===== config.mk =====
export PLATFORM = ihp-sg13g2
export DESIGN_NAME = rr_port_arbiter_flat
export DESIGN_NICKNAME = d
export VERILOG_FILES = /design/src/rtl/rr_port_if.sv /design/src/rtl/rr_port_arbiter.sv /design/src/flat_wrapper.sv
export SDC_FILE = /design/constraint.sdc
export NUM_CORES = 1
export LEC_CHECK = 0
export ABC_AREA = 1
export CORE_AREA = 20 20 167 243
export DETAILED_ROUTE_END_ITERATION = 7
export DIE_AREA = 0 0 187 263
export DONT_BUFFER_PORTS = 1
export PLACE_DENSITY = 0.63
export SETUP_SLACK_MARGIN = 0.2
export SYNTH_ARGS = -nofsm -noshare
export SYNTH_HDL_FRONTEND = slang
export SYNTH_SLANG_ARGS = --single-unit

===== constraint.sdc =====
create_clock -name clock -period 1.39 [get_ports clock]
set_clock_uncertainty 0.05 [all_clocks]
set_input_delay 0.139 -clock clock [delete_from_list [all_inputs] [get_ports clock]]
set_output_delay 0.139 -clock clock [all_outputs]
set_load 0.01 [all_outputs]

===== src/rtl/rr_port_if.sv =====
// rr_port_if: node-side capture ports and the shared outbound link of rr_port_arbiter.
interface rr_port_if #(
    parameter int NUM_IN = 4
);
    localparam int IW = NUM_IN > 1 ? $clog2(NUM_IN) : 1;
    logic [NUM_IN-1:0]      free_in;
    logic [NUM_IN-1:0]      put_in;
    logic [NUM_IN-1:0][7:0] payload_in;
    logic                   free_out;
    logic                   put_out;
    logic [7:0]             payload_out;
    logic [IW-1:0]          grant_id;
    logic                   proto_err;
    modport master (
        output free_in, put_out, payload_out, grant_id, proto_err,
        input  put_in, payload_in, free_out
    );
    modport slave (
        input  free_in, put_out, payload_out, grant_id, proto_err,
        output put_in, payload_in, free_out
    );
endinterface


===== src/rtl/rr_port_arbiter.sv =====
// rr_port_arbiter: one-packet capture slot per input, drained round-robin onto one serial link.
module rr_port_arbiter #(
    parameter int NUM_IN    = 4,
    parameter int PKT_BYTES = 4
) (
    input logic       clock,
    input logic       reset_n,
    rr_port_if.master bus
);
    localparam int IW = NUM_IN > 1 ? $clog2(NUM_IN) : 1;
    localparam int BW = PKT_BYTES > 1 ? $clog2(PKT_BYTES) : 1;
    typedef enum logic {IDLE, SEND} state_t;
    state_t            state, state_d;
    logic [7:0]        slot [NUM_IN][PKT_BYTES];
    logic [BW-1:0]     cnt [NUM_IN];
    logic [NUM_IN-1:0] full, take, done, err, clear;
    logic [IW-1:0]     rr_ptr, pick, cand, grant;
    logic [BW-1:0]     idx;
    logic              last, put_d;
    logic [7:0]        data_d;
    always_comb begin
        take = '0;
        done = '0;
        err  = '0;
        for (int k = 0; k < NUM_IN; k++) begin
            take[k] = bus.put_in[k] && !full[k];
            done[k] = take[k] && cnt[k] == BW'(PKT_BYTES - 1);
            err[k]  = (bus.put_in[k] && full[k]) || (!bus.put_in[k] && cnt[k] != '0);
        end
    end
    always_ff @(posedge clock or negedge reset_n) begin
        if (!reset_n) begin
            full          <= '0;
            bus.free_in   <= '1;
            bus.proto_err <= 1'b0;
            for (int k = 0; k < NUM_IN; k++) cnt[k] <= '0;
        end else begin
            bus.proto_err <= bus.proto_err | (|err);
            full          <= done | (full & ~clear);
            bus.free_in   <= ~(take | (full & ~clear));
            for (int k = 0; k < NUM_IN; k++) cnt[k] <= take[k] && !done[k] ? cnt[k] + 1'b1 : '0;
        end
    end
    always_ff @(posedge clock) begin
        for (int k = 0; k < NUM_IN; k++)
            if (take[k]) slot[k][cnt[k]] <= bus.payload_in[k];
    end
    // Scanning downward lets the nearest full slot after rr_ptr overwrite farther ones.
    always_comb begin
        pick = rr_ptr;
        cand = '0;
        for (int k = NUM_IN; k >= 1; k--) begin
            cand = IW'((int'(rr_ptr) + k) % NUM_IN);
            if (full[cand]) pick = cand;
        end
    end
    always_ff @(posedge clock or negedge reset_n) begin
        if (!reset_n) state <= IDLE;
        else          state <= state_d;
    end
    assign last = idx == BW'(PKT_BYTES - 1);
    always_comb begin
        state_d = state == IDLE ? ((|full) && bus.free_out ? SEND : IDLE) : (last ? IDLE : SEND);
    end
    always_comb begin
        clear = '0;
        for (int k = 0; k < NUM_IN; k++) clear[k] = state == SEND && last && grant == IW'(k);
        put_d  = state_d == SEND;
        data_d = !put_d ? 8'h00 : state == IDLE ? slot[pick][0] : slot[grant][idx + 1'b1];
    end
    always_ff @(posedge clock or negedge reset_n) begin
        if (!reset_n) begin
            idx             <= '0;
            grant           <= '0;
            rr_ptr          <= IW'(NUM_IN - 1);
            bus.put_out     <= 1'b0;
            bus.payload_out <= 8'h00;
        end else begin
            bus.put_out     <= put_d;
            bus.payload_out <= data_d;
            if (state == IDLE && state_d == SEND) begin
                grant  <= pick;
                rr_ptr <= pick;
                idx    <= '0;
            end else if (state == SEND) begin
                idx <= idx + 1'b1;
            end
        end
    end
    assign bus.grant_id = grant;
endmodule

===== src/flat_wrapper.sv =====
// flat-port wrapper written by rule: the top's interface ports become plain ports
module rr_port_arbiter_flat 
#(
    parameter int NUM_IN    = 4,
    parameter int PKT_BYTES = 4
)
  (clock, reset_n, bus_free_in, bus_put_out, bus_payload_out, bus_grant_id, bus_proto_err, bus_put_in, bus_payload_in, bus_free_out);
  rr_port_if #(.NUM_IN(NUM_IN)) bus_i ();
  input logic clock;
  input logic reset_n;
  output wire logic [$bits(bus_i.free_in)-1:0] bus_free_in;
  output wire logic [$bits(bus_i.put_out)-1:0] bus_put_out;
  output wire logic [$bits(bus_i.payload_out)-1:0] bus_payload_out;
  output wire logic [$bits(bus_i.grant_id)-1:0] bus_grant_id;
  output wire logic [$bits(bus_i.proto_err)-1:0] bus_proto_err;
  input wire logic [$bits(bus_i.put_in)-1:0] bus_put_in;
  input wire logic [$bits(bus_i.payload_in)-1:0] bus_payload_in;
  input wire logic [$bits(bus_i.free_out)-1:0] bus_free_out;
  assign bus_free_in = bus_i.free_in;
  assign bus_put_out = bus_i.put_out;
  assign bus_payload_out = bus_i.payload_out;
  assign bus_grant_id = bus_i.grant_id;
  assign bus_proto_err = bus_i.proto_err;
  assign bus_i.put_in = bus_put_in;
  assign bus_i.payload_in = bus_payload_in;
  assign bus_i.free_out = bus_free_out;
  rr_port_arbiter #(.NUM_IN(NUM_IN), .PKT_BYTES(PKT_BYTES)) u_core (.clock(clock), .reset_n(reset_n), .bus(bus_i));
endmodule

==> flow_summary.json, run 1 <==
{
  "synth_warnings": 1,
  "synth_ff_type": "dfrbpq_1",
  "ys_ff_latch": 160,
  "syn2layout_area_growth_pct": 27.68,
  "grt_max_degree": 33,
  "drt-metal2-wl_um": 15870,
  "die_w_um": 187,
  "cts.clk_slew.worst_paths_ps": 30,
  "seq_area_frac_synth_pct": 59.97,
  "grt_pass1_wl_um": 42700,
  "clock_latency_ps": 370,
  "intPower_mw": 14.00,
  "synth_cell_types": 25,
  "fin_crit_sh_pct": 94.94,
  "ant_nets": 0,
  "power_density_mw_per_mm2": 1138,
  "critPathSlowestCell": "dfrbpq_2",
  "drc_errors": 0,
  "routed_via_density": 5.983,
  "vdd_drop_max_v": 0.03653,
  "layout_common_cells": "nand2_1 (156), dfrbpq_1 (156), o21ai_1 (137)",
  "drtPass1Iterations": 4,
  "die_area_mm2": 0.04918,
  "root_buffer": "buf_8",
  "whs_ps": 227.6,
  "hpwl_um": 22720,
  "violations": "max-fanout violations",
  "antenna_found_initial": 0,
  "p_clk_share_pct": 26.0,
  "fin_nets": 1082,
  "sw_frac_of_total_pct": 26.27,
  "post-route-min-period_ps": 1320,
  "design_area_mm2": 0.01669,
  "totalWireLength_um": 29100,
  "initial_core_util_pct": 40.73,
  "place.gp.congestion": 0.4915,
  "crit_path_max_fanout": 7,
  "drive_gt1_share_pct": 12.09,
  "power_frac_seq_pct": 50.6,
  "grt-ovfl-total": 0,
  "place_area_mm2": 0.01425,
  "p_sw_mw": 4.987,
  "clk_path_buf_depth": 3,
  "grt_pass1_vias": 6086,
  "min_path_type": "in2reg",
  "path_cells": "buf_8, nand2_2, nand2_2, nor2_2, nor2_2, nand2_2, nand3_1, nand2_2, buf_8, buf_1, nand2b_2, nand3_1, nand3_1",
  "grtUsageTotal_pct": 7.904,
  "critical_path_arrival_ps": 1520,
  "dr_wl_metal4_um": 1597,
  "tap_cells": 0,
  "insertedDiodeCount": 0,
  "cts_max_level": 5,
  "crit_type": "reg2reg",
  "cts_tree": "built",
  "fmax_ghz": 0.7578,
  "synthXorXnorAreaFrac_pct": 0.2221,
  "end_kind": "flip-flop",
  "slew_headroom_pct": 88.05,
  "hold_violations": 0,
  "tightestPinTransition_ps": 299.8,
  "status": "finished, violations left",
  "io_buffers": 0,
  "multiInputGateArea_mm2": 0.004520,
  "drv_fanout": 1,
  "final_max_slew_viol_count": 0,
  "wl_metal3_um": 11610,
  "synth_compound_area_share_pct": 15.95,
  "synthSimpleGateAreaFrac_pct": 18.05,
  "core.rowCount": 58,
  "synth_mux_area_share_pct": 0,
  "required_ps": 1590,
  "syn_inst": 777,
  "p_comb_share_pct": 23.4,
  "ios": 55,
  "core_area_mm2": 0.03210,
  "power.leakage_nw": 1069,
  "rsz0062_at_grt": "true",
  "drv_cap": 0,
  "synth_comb_area_leader": "simple AND/OR/NAND/NOR gates",
  "setup_viol": 0,
  "clock_sinks": 160,
  "drt_iter0_markers": 348,
  "syn_avg_cell_area_um2": 16.82,
  "fp.dieH_um": 263,
  "syn_area_mm2": 0.01307,
  "cts_buffers": 49,
  "cp-start-kind": "flip-flop",
  "seq_area_mm2": 0.007845,
  "fillers": 1806,
  "crit_path_frequent_cell": "nand2_2",
  "slowest_delay_ps": 230,
  "routedWlPerCell_um": 27.92,
  "vias": 6234
}
registers in the layout, summed over array words and instances (netlist names):
register,count
u_core.slot,128
u_core.bus.payload_out,8
u_core.cnt,8
u_core.bus.free_in,4
u_core.full,4
u_core.bus.grant_id,2
u_core.idx,2
u_core.rr_ptr,2
u_core.bus.proto_err,1
u_core.state,1
layer usage:
layer | vias to the layer above | share of wire [%] | global-route usage [%]
Metal5 | - | 0.058 | 0
Metal4 | 3 | 5.5 | 0.5194
Metal3 | 199 | 40 | 11.41
Metal2 | 2877 | 55 | 20.62
Metal1 | 3155 | - | -
power groups by stage:
| stage | logic (mW) | clock network, mW | registers (mW) |
|---|---|---|---|
| floorplan | 3.02 | 0 | 9.15 |
| global placement | 3.90 | 0 | 9.67 |
| detailed placement | 3.97 | 0 | 9.67 |
| CTS | 4.25 | 4.97 | 9.64 |
| global route | 4.94 | 5.17 | 9.76 |
| finish | 4.43 | 4.94 | 9.61 |
final cells by class:
cell class / instances / area share, %
Tie cell: 128 / 5.566
Timing Repair Buffer: 128 / 8.958
Inverter: 69 / 2.337
Clock buffer: 50 / 9.055
Sequential cell: 160 / 47.01
Multi-Input combinational cell: 507 / 27.08
path summary, 6_finish.rpt:
| path | start | slack (ps) | cells after the start | to |
|---|---|---|---|---|
| hold reg to reg | u_core.slot[3][29] | 240 | 2 | u_core.slot[3][29] |
| hold / removal | bus_put_in[0] | 230 | 3 | u_core.cnt[6] |
| min in group asynchronous | reset_n | 460 | 2 | u_core.rr_ptr[0] |
| setup / recovery | u_core.rr_ptr[0] | 70 | 13 | u_core.bus.payload_out[2] |
| setup reg to reg | u_core.rr_ptr[0] | 70 | 13 | u_core.bus.payload_out[2] |
| max in group asynchronous | reset_n | 440 | 3 | u_core.bus.payload_out[1] |
metrics by stage:
stage / setup WS, ps / setup TNS (ps) / utilization [%] / power (mW) / std cells
after floorplan: 180.0 / 0 / - / 12.17 / 904
after global placement: 36.97 / 0 / 44.41 / 13.57 / 932
after detailed placement: 30.51 / 0 / 44.41 / 13.64 / 932
after CTS: 102.0 / 0 / 51.46 / 18.86 / 1027
after global routing: -36.25 / -123.9 / 52.00 / 19.87 / 1042
final: 70.37 / 0 / 52.00 / 18.99 / 1042
cell families after synthesis:
group	Yosys count
buf+inv	109
simple gates	286
compound gates	219
other cells	1
xor+xnor	2
flops	160
critical path, delay by kind of cell (launching register included):
family | cells | cell delay, ps
AND/OR/NAND/NOR | 10 | 620
buffers and inverters | 3 | 270
flip-flops | 1 | 230
what timing repair did:
| item | 4_1_cts | 5_1_grt |
|---|---|---|
| pin swaps | 14 | 15 |
| endpoints found under the hold margin | 171 | 0 |
| setup buffers | 7 | 10 |
| hold buffers | 38 | 0 |
| gates resized for setup | 15 | 12 |
| setup endpoints to repair | 16 | 63 |
Yosys cell counts, types with 3 or more instances:
library cell,number,area share [%]
nand2b_1,26,1.8
a22oi_1,48,4.0
nor3_1,11,0.76
nor2_2,4,0.33
nand3_1,47,3.3
nand2b_2,10,1.1
inv_2,3,0.17
nor2_1,15,0.83
o21ai_1,137,9.5
dfrbpq_1,160,60
nand3b_1,4,0.39
nand2_1,163,9.1
a21oi_1,31,2.2
nand2_2,6,0.50
buf_1,34,1.9
inv_1,66,2.7
(Power assumes the default switching activity.)
==> run 2, diff against run 1 <==
--- a/config.mk
+++ b/config.mk
@@ -6,11 +6,13 @@
 export NUM_CORES = 1
 export LEC_CHECK = 0
 export ABC_AREA = 1
+export CAP_MARGIN = 20
 export CORE_AREA = 20 20 167 243
 export DETAILED_ROUTE_END_ITERATION = 7
 export DIE_AREA = 0 0 187 263
 export DONT_BUFFER_PORTS = 1
 export PLACE_DENSITY = 0.63
+export RECOVER_POWER = 25
 export SETUP_SLACK_MARGIN = 0.2
 export SYNTH_ARGS = -nofsm -noshare
 export SYNTH_HDL_FRONTEND = slang
==> flow_summary.json, run 2 (synthesized netlist as in run 1, its figures left out) <==
{
  "status": "finished, violations left",
  "violations": "max-fanout violations",
  "cts_tree": "built",
  "fin_nets": 1082,
  "drtPass1Iterations": 4,
  "final_common_cell": "nand2_1",
  "final_max_slew_viol_count": 0,
  "core.rowCount": 58,
  "largest_reg_flops": 128,
  "rsz0062_at_grt": "true",
  "post-route-util_pct": 51.97,
  "r2r_slack_ps": 70,
  "setup_viol": 0,
  "post-route-min-period_ps": 1320,
  "grt_pass1_wl_um": 42700,
  "cts_buffers": 49,
  "syn2layout_area_growth_pct": 27.59,
  "tns_ps": 0,
  "routedWlPerCell_um": 27.90,
  "r2r_end": "u_core.bus.payload_out[2]",
  "vdd_drop_max_v": 0.03648,
  "place.gp.congestion": 0.4915,
  "power_density_mw_per_mm2": 1138,
  "tightestPinTransition_ps": 299.3,
  "clock_latency_ps": 370,
  "grt-ovfl-total": 0,
  "root_buffer": "buf_8",
  "path_cells": "buf_8, nand2_2, nand2_2, nor2_2, nor2_2, nand2_2, nand3_1, nand2_2, buf_8, buf_1, nand2b_2, nand3_1, nand3_1",
  "core_area_mm2": 0.03210,
  "antenna_found_initial": 0,
  "critPathSlowestCell": "dfrbpq_2",
  "fin_cells": 1042,
  "grtUsageTotal_pct": 7.904,
  "vias": 6225,
  "drv_cap": 0,
  "fin_crit_sh_pct": 94.98,
  "drt-metal2-wl_um": 15870,
  "fmax_ghz": 0.7574,
  "final.setup.worst_slack_ps": 69.76,
  "drive_gt1_share_pct": 11.80,
  "critical_path_arrival_ps": 1520,
  "tap_cells": 0,
  "die_area_mm2": 0.04918,
  "cp_top_family": "simple AND/OR/NAND/NOR gates",
  "worst-r2r-cell-count": 13,
  "ant_nets": 0,
  "required_ps": 1590,
  "crit_path_frequent_cell": "nand2_2",
  "initial_core_util_pct": 40.73,
  "grt_max_degree": 33,
  "slew_headroom_pct": 88.06,
  "timing.rr.start": "u_core.rr_ptr[0]",
  "design_area_mm2": 0.01668,
  "layout_common_cells": "nand2_1 (158), dfrbpq_1 (156), o21ai_1 (137)",
  "grt_pass1_vias": 6086,
  "io_buffers": 0,
  "slowest_delay_ps": 230,
  "crit_type": "reg2reg",
  "cts.clk_slew.worst_paths_ps": 30,
  "min_path_type": "in2reg",
  "total_power_mw": 18.98,
  "power.leakage_nw": 1069,
  "dp.cells": 932,
  "hold_depth": 3,
  "insertedDiodeCount": 0,
  "cts_max_level": 5,
  "place_area_mm2": 0.01425,
  "drt_iter0_markers": 349,
  "die_w_um": 187,
  "ios": 55,
  "cp-start-kind": "flip-flop",
  "hold_start": "bus_put_in[0]",
  "whs_ps": 227.6,
  "routed_via_density": 5.974,
  "fp.dieH_um": 263,
  "wl_metal3_um": 11620,
  "drv_fanout": 1,
  "crit_path_max_fanout": 7,
  "hpwl_um": 22720,
  "totalWireLength_um": 29070,
  "dr_wl_metal4_um": 1564,
  "hold_end": "u_core.cnt[6]",
  "clk_path_buf_depth": 3,
  "clock_sinks": 160,
  "drc_errors": 0,
  "end_kind": "flip-flop",
  "path_buf_inv": 3,
  "hold_violations": 0,
  "dp_slack_ps": 30.51
}
[run 2: how the worst max path moves through the flow]
stage / from / to / cells after the start
after global placement: u_core.full[2] / u_core.bus.payload_out[3] / 10
after global routing: u_core.rr_ptr[0] / u_core.bus.payload_out[1] / 11
final: u_core.rr_ptr[0] / u_core.bus.payload_out[2] / 13
after detailed placement: u_core.full[2] / u_core.bus.payload_out[1] / 12
after CTS: u_core.rr_ptr[0] / u_core.bus.payload_out[5] / 11
after floorplan: u_core.rr_ptr[0] / u_core.bus.payload_out[0] / 14
[run 2: report_power, final]
group / switching [mW] / total (mW) / internal (mW)
Sequential: 0.926 / 9.61 / 8.69
Clock: 1.52 / 4.94 / 3.42
Combinational: 2.53 / 4.43 / 1.89
[run 2: tightest hold or removal path: cells and delay by family]
family                 cells  cell delay [ps]
buffers and inverters      2              420
AND/OR/NAND/NOR            1               50
[run 2: layout make-up]
cell class              instances  area [um2]
fillers                      1808       15420
flip-flops and latches        160        7845
multi-input cells             507        4509
clock buffers                  50        1511
repair buffers                128        1495
tie cells                     128       929.0
inverters                      69       390.1
[run 2: timing repair]
| item | in CTS | in global routing |
|---|---|---|
| pin swaps | 14 | 15 |
| gates resized for setup | 15 | 12 |
| setup endpoints to repair | 16 | 63 |
| setup buffers | 7 | 10 |
| hold buffers | 38 | 0 |
| endpoints found under the hold margin | 171 | 0 |
[run 2: routing by layer]
layer	up-vias	track usage [%]	share of wire, %
Metal1	3154	-	-
Metal2	2875	20.62	55
Metal3	193	11.41	40
Metal4	3	0.5194	5.4
Metal5	-	0	0.058
==> run 3, diff against run 2 <==
--- a/config.mk
+++ b/config.mk
@@ -8,11 +8,13 @@
 export ABC_AREA = 1
 export CAP_MARGIN = 20
 export CORE_AREA = 20 20 167 243
+export CTS_CLUSTER_DIAMETER = 80
 export DETAILED_ROUTE_END_ITERATION = 7
 export DIE_AREA = 0 0 187 263
 export DONT_BUFFER_PORTS = 1
 export PLACE_DENSITY = 0.63
 export RECOVER_POWER = 25
+export REMOVE_ABC_BUFFERS = 1
 export SETUP_SLACK_MARGIN = 0.2
 export SYNTH_ARGS = -nofsm -noshare
 export SYNTH_HDL_FRONTEND = slang
==> flow_summary.json, run 3 (synthesized netlist as in run 1, its figures left out) <==
{
  "largest_reg_flops": 128,
  "slew_headroom_pct": 88.60,
  "hpwl_um": 21600,
  "grt_pass1_wl_um": 42380,
  "die_area_mm2": 0.04918,
  "syn2layout_area_growth_pct": 28.01,
  "critPathSlowestCell": "dfrbpq_2",
  "crit_type": "reg2reg",
  "fillers": 1826,
  "drv_fanout": 1,
  "drt_iter0_markers": 345,
  "cts_max_level": 5,
  "wl_metal3_um": 11310,
  "slowest_delay_ps": 190,
  "grt_pass1_vias": 5937,
  "path_buf_inv": 4,
  "rsz0062_at_grt": "true",
  "violations": "max-fanout violations",
  "dp_slack_ps": -35.08,
  "clock_sinks": 160,
  "dr_wl_metal4_um": 917,
  "drive_gt1_share_pct": 12.48,
  "fmax_ghz": 0.7812,
  "power.leakage_nw": 1063,
  "core.rowCount": 58,
  "crit_path_frequent_cell": "inv_1",
  "design_area_mm2": 0.01673,
  "cts.clk_slew.worst_paths_ps": 30,
  "core_area_mm2": 0.03210,
  "insertedDiodeCount": 0,
  "critical_path_arrival_ps": 1470,
  "drtPass1Iterations": 4,
  "grt_max_degree": 33,
  "clock_latency_ps": 370,
  "fin_crit_sh_pct": 92.09,
  "drc_errors": 0,
  "whs_ps": 235.0,
  "hold_violations": 0,
  "final.setup.worst_slack_ps": 109.9,
  "total_power_mw": 19.04,
  "vias": 6143,
  "post-route-min-period_ps": 1280,
  "drt-metal2-wl_um": 16640,
  "final_common_cell": "nand2_1",
  "tightestPinTransition_ps": 285.8,
  "tap_cells": 0,
  "cts_buffers": 49,
  "root_buffer": "buf_8",
  "min_path_type": "reg2reg",
  "routed_via_density": 5.895,
  "cts_tree": "built",
  "power_density_mw_per_mm2": 1138,
  "fp.dieH_um": 263,
  "totalWireLength_um": 28900,
  "die_w_um": 187,
  "vdd_drop_max_v": 0.01703,
  "layout_common_cells": "nand2_1 (157), dfrbpq_1 (155), o21ai_1 (137)",
  "crit_path_max_fanout": 8,
  "ios": 55,
  "required_ps": 1580,
  "post-route-util_pct": 52.14,
  "cp-start-kind": "flip-flop",
  "cp_top_family": "simple AND/OR/NAND/NOR gates",
  "clk_path_buf_depth": 3,
  "status": "finished, violations left",
  "path_cells": "inv_1, nand2_1, inv_1, buf_8, buf_4, a22oi_1, a21oi_1, nor3_1, nand2b_1, nand3_1",
  "ant_nets": 0,
  "io_buffers": 0,
  "end_kind": "flip-flop",
  "grt-ovfl-total": 0,
  "fin_nets": 1083,
  "initial_core_util_pct": 40.73,
  "setup_viol": 0,
  "final_max_slew_viol_count": 0,
  "drv_cap": 0,
  "place_area_mm2": 0.01431,
  "grtUsageTotal_pct": 7.848,
  "antenna_found_initial": 0,
  "place.gp.congestion": 0.4943,
  "routedWlPerCell_um": 27.73
}
[run 3: changes by cell type in the layout (fill, tap and decap cells not counted), moves of 3 or more]
cell and change:
buf_8 +4, buf_1 -5, buf_2 +4, buf_4 -3
[run 3: worst paths after layout]
path                                              from                        end  slack (ps)  depth (start not counted)
worst max-delay path            u_core.bus.grant_id[0]  u_core.bus.payload_out[4]         110                         10
worst min-delay path                u_core.slot[2][29]         u_core.slot[2][29]         230                          2
worst max register to register  u_core.bus.grant_id[0]  u_core.bus.payload_out[4]         110                         10
worst min register to register      u_core.slot[2][29]         u_core.slot[2][29]         230                          2
max in group asynchronous                      reset_n      u_core.bus.free_in[2]         430                          3
min in group asynchronous                      reset_n  u_core.bus.payload_out[6]         520                          2
[run 3: power by group]
group	internal, mW	switching (mW)	total (mW)
sequential	8.68	0.708	9.39
combinational	2.00	2.69	4.69
clock	3.41	1.54	4.95
[run 3: cell type report]
class / count / area, um2 / share of cell area (%)
tie cells: 128 / 929.0 / 5.551
clock buffers: 49 / 1504 / 8.988
repair buffers: 129 / 1553 / 9.281
flip-flops and latches: 160 / 7847 / 46.89
inverters: 69 / 386.5 / 2.309
multi-input cells: 507 / 4514 / 26.98
[run 3: metal layers]
| layer | part of all wire [%] | global-route usage [%] | vias to the layer above |
|---|---|---|---|
| Metal5 | 0.097 | 0 | - |
| Metal4 | 3.2 | 0.3224 | 6 |
| Metal3 | 39 | 11.13 | 151 |
| Metal2 | 58 | 20.91 | 2843 |
| Metal1 | - | - | 3143 |
[run 3: what timing repair did]
action,in CTS,in global routing
setup endpoints to repair,29,70
setup buffers,8,7
resized for setup,22,17
hold endpoints to repair,174,0
pin swaps,11,5
cloned,0,0
hold buffers,38,0
[run 3: worst reg2reg max path, stage delays in order (launching register included)]
cell and delay, ps:
dfrbpq_2 190, inv_1 50, nand2_1 50, inv_1 60, buf_8 100, buf_4 90, a22oi_1 150, a21oi_1 100
nor3_1 130, nand2b_1 110, nand3_1 80
[run 3: through the flow]
stage	cells	TNS, ps
3_5_place_dp	935	-129.7
5_1_grt	1042	0
2_1_floorplan	864	-496.1
4_1_cts	1030	0
3_3_place_gp	935	0
6_report	1042	0
